[src/rtl/weight_tile_loader.sv]
// -----------------------------------------------------------------------------
// weight_tile_loader
//
// Fetches one complete weight buffer from memory and writes it into a target
// buffer, one tile at a time. Each tile is assembled from BEATS single-beat
// reads, with the first beat placed in the least significant bits. Beat
// addresses increase by MEM_DATA_WIDTH/8 bytes and wrap modulo 2^ADDR_WIDTH.
// Only one memory request is ever outstanding.
//
// Ports:
//   clk, reset_n        clock, asynchronous active-low reset
//   start               one-cycle load command (ignored while busy)
//   base_addr           byte address of the first beat
//   dest_buffer         target buffer index, latched on start
//   busy                load in progress (any state other than IDLE)
//   done                one-cycle completion pulse
//   error               sticky protocol error: unexpected mem_rvalid or
//                       writing_done; cleared by reset or an accepted start
//   mem_req / mem_addr  read request and byte address, held until mem_gnt
//   mem_gnt             request accepted
//   mem_rvalid/mem_rdata read data return
//   write_enable        one-cycle tile write strobe
//   write_data          assembled tile
//   write_buffer        buffer index for the write
//   writing_done        buffer reports that the last tile is stored
// -----------------------------------------------------------------------------
module weight_tile_loader #(
    parameter int BUFFER_WIDTH   = 1024,
    parameter int BUFFER_COUNT   = 2,
    parameter int TILE_WIDTH     = 256,
    parameter int MEM_DATA_WIDTH = 64,
    parameter int ADDR_WIDTH     = 24
) (
    input  logic                            clk,
    input  logic                            reset_n,
    input  logic                            start,
    input  logic [ADDR_WIDTH-1:0]           base_addr,
    input  logic [$clog2(BUFFER_COUNT)-1:0] dest_buffer,
    output logic                            busy,
    output logic                            done,
    output logic                            error,
    output logic                            mem_req,
    output logic [ADDR_WIDTH-1:0]           mem_addr,
    input  logic                            mem_gnt,
    input  logic                            mem_rvalid,
    input  logic [MEM_DATA_WIDTH-1:0]       mem_rdata,
    output logic                            write_enable,
    output logic [TILE_WIDTH-1:0]           write_data,
    output logic [$clog2(BUFFER_COUNT)-1:0] write_buffer,
    input  logic                            writing_done
);

    localparam int BEATS  = TILE_WIDTH / MEM_DATA_WIDTH;
    localparam int TILES  = BUFFER_WIDTH / TILE_WIDTH;
    localparam int BEAT_W = (BEATS > 1) ? $clog2(BEATS) : 1;
    localparam int TILE_W = (TILES > 1) ? $clog2(TILES) : 1;
    localparam int BUF_W  = $clog2(BUFFER_COUNT);

    localparam logic [BEAT_W-1:0]     LAST_BEAT = BEAT_W'(BEATS - 1);
    localparam logic [TILE_W-1:0]     LAST_TILE = TILE_W'(TILES - 1);
    localparam logic [ADDR_WIDTH-1:0] ADDR_STEP = ADDR_WIDTH'(MEM_DATA_WIDTH / 8);

    // Reject geometries that do not divide into whole beats and tiles.
    if ((BEATS < 1) || (TILES < 1) ||
        ((TILE_WIDTH % MEM_DATA_WIDTH) != 0) ||
        ((BUFFER_WIDTH % TILE_WIDTH) != 0) ||
        ((MEM_DATA_WIDTH % 8) != 0) ||
        (BUFFER_COUNT < 2)) begin : g_param_check
        $error("weight_tile_loader: illegal parameter combination");
    end

    typedef enum logic [2:0] {
        ST_IDLE      = 3'd0,
        ST_REQ       = 3'd1,
        ST_WAIT_DATA = 3'd2,
        ST_WRITE     = 3'd3,
        ST_WAIT_DONE = 3'd4
    } state_t;

    state_t                  state_r;
    logic [BEAT_W-1:0]       beat_r;
    logic [TILE_W-1:0]       tile_r;
    logic [TILE_WIDTH-1:0]   asm_r;
    logic [TILE_WIDTH-1:0]   asm_next_s;
    logic [ADDR_WIDTH-1:0]   addr_r;
    logic                    mem_req_r;
    logic                    write_enable_r;
    logic [TILE_WIDTH-1:0]   write_data_r;
    logic [BUF_W-1:0]        write_buffer_r;
    logic                    done_r;
    logic                    error_r;
    logic                    spurious_s;

    // Tile under assembly with the current beat merged in at its slot.
    always_comb begin
        asm_next_s = asm_r;
        asm_next_s[int'(beat_r) * MEM_DATA_WIDTH +: MEM_DATA_WIDTH] = mem_rdata;
    end

    // Protocol events that arrive in a state that does not expect them.
    always_comb begin
        if (((mem_rvalid == 1'b1) && (state_r != ST_WAIT_DATA)) ||
            ((writing_done == 1'b1) && (state_r != ST_WAIT_DONE))) begin
            spurious_s = 1'b1;
        end else begin
            spurious_s = 1'b0;
        end
    end

    // Load sequencer: state, counters, address, assembly and all outputs.
    always_ff @(posedge clk or negedge reset_n) begin
        if (!reset_n) begin
            state_r        <= ST_IDLE;
            beat_r         <= '0;
            tile_r         <= '0;
            asm_r          <= '0;
            addr_r         <= '0;
            mem_req_r      <= 1'b0;
            write_enable_r <= 1'b0;
            write_data_r   <= '0;
            write_buffer_r <= '0;
            done_r         <= 1'b0;
            error_r        <= 1'b0;
        end else begin
            done_r         <= 1'b0;
            write_enable_r <= 1'b0;
            if (spurious_s) begin
                error_r <= 1'b1;
            end else begin
                error_r <= error_r;
            end

            case (state_r)
                ST_IDLE: begin
                    if (start) begin
                        addr_r         <= base_addr;
                        write_buffer_r <= dest_buffer;
                        beat_r         <= '0;
                        tile_r         <= '0;
                        // An accepted start clears the error unless a new
                        // spurious event lands in this very cycle.
                        error_r        <= spurious_s;
                        mem_req_r      <= 1'b1;
                        state_r        <= ST_REQ;
                    end else begin
                        state_r <= ST_IDLE;
                    end
                end

                ST_REQ: begin
                    if (mem_gnt) begin
                        mem_req_r <= 1'b0;
                        state_r   <= ST_WAIT_DATA;
                    end else begin
                        mem_req_r <= 1'b1;
                        state_r   <= ST_REQ;
                    end
                end

                ST_WAIT_DATA: begin
                    if (mem_rvalid) begin
                        asm_r  <= asm_next_s;
                        addr_r <= addr_r + ADDR_STEP;
                        if (beat_r == LAST_BEAT) begin
                            beat_r         <= '0;
                            write_enable_r <= 1'b1;
                            write_data_r   <= asm_next_s;
                            state_r        <= ST_WRITE;
                        end else begin
                            beat_r    <= beat_r + BEAT_W'(1);
                            mem_req_r <= 1'b1;
                            state_r   <= ST_REQ;
                        end
                    end else begin
                        state_r <= ST_WAIT_DATA;
                    end
                end

                ST_WRITE: begin
                    if (tile_r == LAST_TILE) begin
                        state_r <= ST_WAIT_DONE;
                    end else begin
                        tile_r    <= tile_r + TILE_W'(1);
                        mem_req_r <= 1'b1;
                        state_r   <= ST_REQ;
                    end
                end

                ST_WAIT_DONE: begin
                    if (writing_done) begin
                        done_r  <= 1'b1;
                        state_r <= ST_IDLE;
                    end else begin
                        state_r <= ST_WAIT_DONE;
                    end
                end

                default: begin
                    mem_req_r <= 1'b0;
                    state_r   <= ST_IDLE;
                end
            endcase
        end
    end

    assign busy         = (state_r != ST_IDLE);
    assign done         = done_r;
    assign error        = error_r;
    assign mem_req      = mem_req_r;
    assign mem_addr     = addr_r;
    assign write_enable = write_enable_r;
    assign write_data   = write_data_r;
    assign write_buffer = write_buffer_r;

endmodule
[config.mk]
export PLATFORM = ihp-sg13g2
export DESIGN_NAME = weight_tile_loader
export DESIGN_NICKNAME = d
export VERILOG_FILES = /design/src/rtl/weight_tile_loader.sv
export SDC_FILE = /design/constraint.sdc
export NUM_CORES = 1
export LEC_CHECK = 0
export ABC_AREA = 0
export BUFFER_PORTS_ARGS = -buffer_cell sg13g2_buf_4
export CAP_MARGIN = 20
export CORE_ASPECT_RATIO = 1.2
export CORE_MARGIN = 30
export CORE_UTILIZATION = 49
export CTS_CLUSTER_SIZE = 7
export DETAILED_ROUTE_END_ITERATION = 10
export PLACE_DENSITY = 0.8
export SLEW_MARGIN = 20
export SYNTH_ARGS = -nofsm -noshare
export SYNTH_HDL_FRONTEND = slang
export SYNTH_SLANG_ARGS = --single-unit
[constraint.sdc]
create_clock -name clk -period 1.3 [get_ports clk]
set_input_delay 0.13 -clock clk [delete_from_list [all_inputs] [get_ports clk]]
set_output_delay 0.13 -clock clk [all_outputs]
set_load 0.01 [all_outputs]
==> impl_metrics.env, run 1 <==
export IMPL_status="finished, violations left"
export IMPL_violations="fanout limit, setup timing"
export IMPL_final_util_pct=66.54
export IMPL_synth_top_area_share_pct=66.19
export IMPL_num_antenna_cells=0
export IMPL_core_sq_um=72600
export IMPL_rsz0062_at_grt="yes"
export IMPL_slew_violations=0
export IMPL_crit_type="reg2reg"
export IMPL_hold_violations=0
export IMPL_place_hpwl_mm=58.31
export IMPL_drive_gt1_share_pct=31.27
export IMPL_drtAntennaViolNets=0
export IMPL_reg2reg_slack_ns=-0.01
export IMPL_io_buffers=380
export IMPL_netlist_area_sq_um=35820
export IMPL_cts_tree="built"
export IMPL_worstPathRequired_ns=1.51
export IMPL_worstSetupEndpointType="flip-flop"
export IMPL_seq_area_sq_um=23710
export IMPL_synth_seq_area_share_pct=66.19
export IMPL_io_pin_count=381
export IMPL_cts_buffers=87
export IMPL_fillers=2715
export IMPL_via_per_inst=6.373
export IMPL_drc=0
export IMPL_track_usage_pct=9.464
export IMPL_synth_area_leaders="dfrbpq_1 (66%), mux2_1 (23%), buf_16 (3.8%)"
export IMPL_fmax_mhz=761.8
export IMPL_slew_headroom_pct=89.11
export IMPL_chipWidth_um=306.8
export IMPL_drt_iter0_markers=661
export IMPL_rows=78
export IMPL_synth_compound_area_share_pct=1.949
export IMPL_fin_nets=2052
export IMPL_drv_fanout=1
export IMPL_vias=12540
export IMPL_htree_levels=4
export IMPL_syn_inst=1224
export IMPL_worstMarginPinSlew_ns=0.2730
export IMPL_synthXorXnorAreaFrac_pct=0
export IMPL_overflow=0
export IMPL_finClkSkew_ns=0.03435
export IMPL_grt_pass1_vias=13690
export IMPL_routed_wirelength_mm=81.78
export IMPL_synth_area_mux_share_pct=22.95
export IMPL_place_gp_congestion=0.5873
export IMPL_path_clk_slew_ns=0.02
export IMPL_synth_ff_type="dfrbpq_1"
export IMPL_ys_seq_elements=484
export IMPL_ctsLongestPathBuffers=3
export IMPL_synth_comb_area_leader="multiplexers"
export IMPL_p_leak_nw=2089
export IMPL_min_path_type="in2reg"
export IMPL_cts_sinks=484
export IMPL_setup_viol=6
export IMPL_dp_slack_ns=-0.2312
export IMPL_start_util_pct=49.34
export IMPL_crit_fanout=8
export IMPL_syn_avg_cell_area_sq_um=29.26
export IMPL_ys_types=31
export IMPL_power_total_mw=48.69
export IMPL_antenna_found_initial=0
export IMPL_synth_nets=1319
export IMPL_drtPass1Iterations=5
export IMPL_yosysWarningCount=1
export IMPL_yosys_area_top_type="dfrbpq_1"
export IMPL_synthSimpleGateAreaFrac_pct=3.196
export IMPL_wl_per_cell_um=41.57
export IMPL_period_needed_ns=1.313
export IMPL_power_density_nw_per_um2=1008
export IMPL_cts_root_buf="buf_16"
export IMPL_grt_max_degree=17
export IMPL_well_tap_count=0
export IMPL_multi_input_area_sq_um=10100
export IMPL_synth_common_cells="dfrbpq_1 (484), mux2_1 (453), buf_16 (30)"
export IMPL_drv_cap=0
export IMPL_synth_most_common_cell="dfrbpq_1"
export IMPL_timing_final_ws_setup_ns=-0.01261
export IMPL_insertion_delay_ns=0.34
export IMPL_timing_final_crit_share_pct=101.0
export IMPL_die_area_sq_um=109300
export IMPL_worstPathArrival_ns=1.52
export IMPL_die_h_um=356.2
export IMPL_startpoint_type="flip-flop"
export IMPL_syn2layout_area_growth_pct=34.87
export IMPL_ir_drop_mv=20.09
export IMPL_grt_pass1_wl_mm=116.7
-- what timing repair did --
| item | 4_1_cts | 5_1_grt |
|---|---|---|
| pin swaps | 3 | 5 |
| setup endpoints to repair | 92 | 153 |
| setup buffers | 10 | 14 |
| hold endpoints to repair | 206 | 31 |
| hold buffers | 67 | 8 |
| resized for setup | 46 | 32 |
| gates cloned | 0 | 0 |
-- cell families (layout without fill, tap and decap cells) --
logic type             after synthesis  after routing
AO/OA/AOI/OAI                       67             67
buffers and inverters              102            845
flip-flops                         484            484
multiplexers                       453            453
AND/OR/NAND/NOR                    118            118
-- metrics by stage --
stage                     area [sq um]  instances  hold slack (ns)  setup TNS (ns)
after floorplan                  35820       1224           0.2114               0
after global placement           41780       1767           0.2796      -0.0004237
after detailed placement         41820       1772           0.3008          -10.16
after CTS                        47790       1948         0.001496         -0.1047
after global routing             48310       1967          0.02747        -0.09273
final                            48310       1967          0.05092        -0.03085
-- report_power, final --
| part | internal [mW] | total (mW) | switching [mW] |
|---|---|---|---|
| logic | 3.51 | 6.00 | 2.49 |
| registers | 25.3 | 27.0 | 1.61 |
| clock network | 10.9 | 15.7 | 4.81 |
| total | 39.8 | 48.7 | 8.91 |
-- state kept, by name, summed over array words and instances (netlist names) --
name	flops
mem_req	1
beat_r	2
asm_r	192
tile_r	2
mem_addr	24
state_r	3
done	1
write_data	256
write_buffer	1
write_enable	1
error	1
-- worst max-delay path, stage by stage, from the launching register on --
cell and delay, ns:
dfrbpq_2 0.18, nand2b_1 0.11, nor3_2 0.12, nand3_1 0.19, buf_2 0.15, buf_16 0.09
buf_16 0.08, buf_16 0.07, buf_16 0.07, mux2_1 0.15
-- cell usage in the layout, fill, tap and decap left out --
cell           instances
nor4_1                 5
and4_1                 5
nor2b_2                1
or4_1                  3
or2_1                  1
buf_16               109
inv_1                 23
nand4_1               13
dlygate4sd3_1         75
buf_1                143
nand2_1               17
nor2_1                25
a21oi_1               13
buf_2                 56
nand2b_1               3
or3_1                  2
dfrbpq_2               2
o21ai_1               28
a21o_1                 6
nor4_2                 3
nor3_1                 8
a221oi_1               9
and2_1                 4
nor2b_1                1
mux2_1               453
and3_1                 4
buf_8                 32
nor2_2                 1
nand3b_1               5
nand2_2                1
a22oi_1               11
dfrbpq_1             482
buf_4                407
nand3_1               13
nor3_2                 3
-- routing by layer --
metal / wire [um] / global-route usage, % / part of all wire (%)
Metal2: 40880 / 21.73 / 50
Metal3: 39530 / 16.53 / 48
Metal4: 1356 / 0.04667 / 1.7
Metal5: 8 / 0 / 0.0098
-- worst paths after layout --
check,startpoint,endpoint,cells past startpoint
worst min-delay path,base_addr[19],mem_addr[19]$_DFFE_PN0P_,3
min in group asynchronous,reset_n,asm_r[88]$_DFFE_PN0P_,2
worst min register to register,asm_r[184]$_DFFE_PN0P_,write_data[184]$_DFFE_PN0P_,1
worst max register to register,state_r[2]$_DFF_PN0_,write_data[123]$_DFFE_PN0P_,9
max in group asynchronous,reset_n,write_data[77]$_DFFE_PN0P_,6
worst max-delay path,state_r[2]$_DFF_PN0_,write_data[123]$_DFFE_PN0P_,9
-- final cells by class --
| type | instances | area share, % |
|---|---|---|
| Sequential cell | 484 | 49.09 |
| Multi-Input combinational cell | 638 | 20.90 |
| Timing Repair Buffer | 724 | 20.56 |
| Clock buffer | 98 | 9.201 |
| Inverter | 22 | 0.2479 |
| Clock inverter | 1 | 0.01127 |
No activity file was read; power rests on OpenSTA's default activity.
==> inputs of run 2 (changes only) <==
--- a/config.mk
+++ b/config.mk
@@ -8,9 +8,11 @@
 export ABC_AREA = 0
 export BUFFER_PORTS_ARGS = -buffer_cell sg13g2_buf_4
 export CAP_MARGIN = 20
+export CELL_PAD_IN_SITES_DETAIL_PLACEMENT = 0
+export CELL_PAD_IN_SITES_GLOBAL_PLACEMENT = 1
 export CORE_ASPECT_RATIO = 1.2
 export CORE_MARGIN = 30
-export CORE_UTILIZATION = 49
+export CORE_UTILIZATION = 42
 export CTS_CLUSTER_SIZE = 7
 export DETAILED_ROUTE_END_ITERATION = 10
 export PLACE_DENSITY = 0.8
==> run 2 against run 1 <==
Compared with the run above:
- the flow finishes with violations (fanout limit)
- routed wire length decreased by 6.0%
- largest power group unchanged
- maximum frequency increased by 6.3%
- critical endpoint is now asm_r[184]$_DFFE_PN0P_
- clock power about the same
- register-to-register slack improved by 0.08 ns
- total power decreased by 0.27%
==> impl_metrics.env, run 2 (same netlist as run 1, synthesis figures left out) <==
export IMPL_status="finished, violations left"
export IMPL_violations="fanout limit"
export IMPL_metal3_wirelength_mm=39.53
export IMPL_finClkSkew_ns=0.007939
export IMPL_fillers=3845
export IMPL_start_util_pct=42.42
export IMPL_crit_chain="nor2b_2, nand3_1, buf_1, nor3_2, buf_8, buf_16, buf_1, mux2_1"
export IMPL_dr_wl_metal4_um=400
export IMPL_ctsLongestPathBuffers=3
export IMPL_rows=84
export IMPL_drtAntennaViolNets=0
export IMPL_cts_tree="built"
export IMPL_drtPass1Iterations=4
export IMPL_startpoint_type="flip-flop"
export IMPL_crit_type="reg2reg"
export IMPL_grt_pass1_wl_mm=111.9
export IMPL_seq_area_sq_um=23710
export IMPL_place_gp_congestion=0.5942
export IMPL_die_h_um=379.9
export IMPL_setup_viol=0
export IMPL_power_density_nw_per_um2=999.0
export IMPL_metal2_length_mm=36.90
export IMPL_io_pin_count=381
export IMPL_cts_root_buf="buf_16"
export IMPL_num_antenna_cells=0
export IMPL_cp_common_cell="buf_1"
export IMPL_setup_tns_ns=0
export IMPL_routed_wirelength_mm=76.85
export IMPL_slew_violations=0
export IMPL_worstPathRequired_ns=1.51
export IMPL_drv_fanout=1
export IMPL_place_hpwl_mm=59.96
export IMPL_fmax_mhz=810.1
export IMPL_min_path_type="in2reg"
export IMPL_cpPeakStageDelay_ns=0.18
export IMPL_die_area_sq_um=124100
export IMPL_cp_num_buf_inv=4
export IMPL_p_leak_nw=2778
export IMPL_syn2layout_area_growth_pct=35.70
export IMPL_fin_nets=2047
export IMPL_worstSetupEndpointType="flip-flop"
export IMPL_antenna_found_initial=0
export IMPL_drt_iter0_markers=394
export IMPL_io_buffers=380
export IMPL_crit_fanout=6
export IMPL_worstPathArrival_ns=1.44
export IMPL_cts_buffers=87
export IMPL_track_usage_pct=7.949
export IMPL_power_total_mw=48.56
export IMPL_vias=11940
export IMPL_grt_pass1_vias=13560
export IMPL_ir_drop_mv=15.82
export IMPL_timing_final_crit_share_pct=94.95
export IMPL_hold_violations=0
export IMPL_rsz0062_at_grt="yes"
export IMPL_drive_gt1_share_pct=31.65
export IMPL_stdcell_area_sq_um=48610
export IMPL_final_util_pct=57.57
export IMPL_chipWidth_um=326.6
export IMPL_dpl_cell_area_sq_um=42000
export IMPL_path_clk_slew_ns=0.02
export IMPL_via_per_inst=6.086
export IMPL_wl_per_cell_um=39.17
export IMPL_htree_levels=4
export IMPL_slowest_stage="dfrbpq_1"
export IMPL_grt_max_degree=17
export IMPL_largest_reg_flops=256
export IMPL_core_sq_um=84430
export IMPL_worstMarginPinSlew_ns=0.2817
export IMPL_final_cell_mix="dfrbpq_1 (484), mux2_1 (453), buf_4 (418)"
export IMPL_period_needed_ns=1.234
export IMPL_overflow=0
export IMPL_final_common_cell="dfrbpq_1"
export IMPL_crit_family="buffers and inverters"
export IMPL_well_tap_count=0
export IMPL_drv_cap=0
export IMPL_insertion_delay_ns=0.32
export IMPL_slew_headroom_pct=88.76
export IMPL_cts_sinks=484
export IMPL_drc=0
export IMPL_multi_input_area_sq_um=10090
run 2: cell count changes in the layout (fill, tap and decap cells not counted), sizes merged:
cell	delta
buf	-8
dlygate4sd3	+3
run 2: tightest hold or removal path, stage by stage:
cell and delay, ns:
buf_4 0.06, o21ai_1 0.09, a22oi_1 0.06
run 2: path summary, 6_finish.rpt:
path / startpoint / end / slack, ns / depth (start not counted)
max reg2reg: state_r[1]$_DFF_PN0_ / asm_r[184]$_DFFE_PN0P_ / 0.07 / 8
min reg2reg: error$_DFF_PN0_ / error$_DFF_PN0_ / 0.29 / 2
max in group asynchronous: reset_n / write_data[58]$_DFFE_PN0P_ / 0.63 / 4
min in group asynchronous: reset_n / write_data[0]$_DFFE_PN0P_ / 0.16 / 2
max: state_r[1]$_DFF_PN0_ / asm_r[184]$_DFFE_PN0P_ / 0.07 / 8
min: base_addr[7] / mem_addr[7]$_DFFE_PN0P_ / 0.05 / 3
run 2: report_power, final:
group          internal, mW  switching [mW]  total [mW]
registers              25.3            1.48        26.8
clock network          10.9            4.77        15.7
logic                  3.60            2.45        6.05
total                  39.9            8.70        48.6
run 2: routing by layer:
layer   vias up  share of wire, %  track usage [%]
Metal1     6259                 -                -
Metal2     5594                48            17.22
Metal3       85                51            14.75
Metal4        2              0.52          0.01028
Metal5        -             0.016                0
run 2: final cells by class:
class	instances	share of cell area (%)
inverters	22	0.2464
clock inverters	1	0.01120
repair buffers	719	21.06
flip-flops and latches	484	48.78
multi-input cells	638	20.76
clock buffers	98	9.145
run 2: metrics by stage:
stage | instances | setup WS, ns | hold WS [ns]
detailed placement | 1770 | -0.2624 | 0.2887
global route | 1962 | -0.02474 | 0.003761
CTS | 1950 | -0.01107 | -0.03021
floorplan | 1224 | 0.04579 | 0.2114
finish | 1962 | 0.06562 | 0.04986
global placement | 1768 | -0.07820 | 0.2785
run 2: timing repair:
item	CTS	global route
setup endpoints to repair	237	352
hold endpoints to repair	259	4
setup buffers	4	11
pin swaps	5	3
hold buffers	77	1
gates resized for setup	30	72
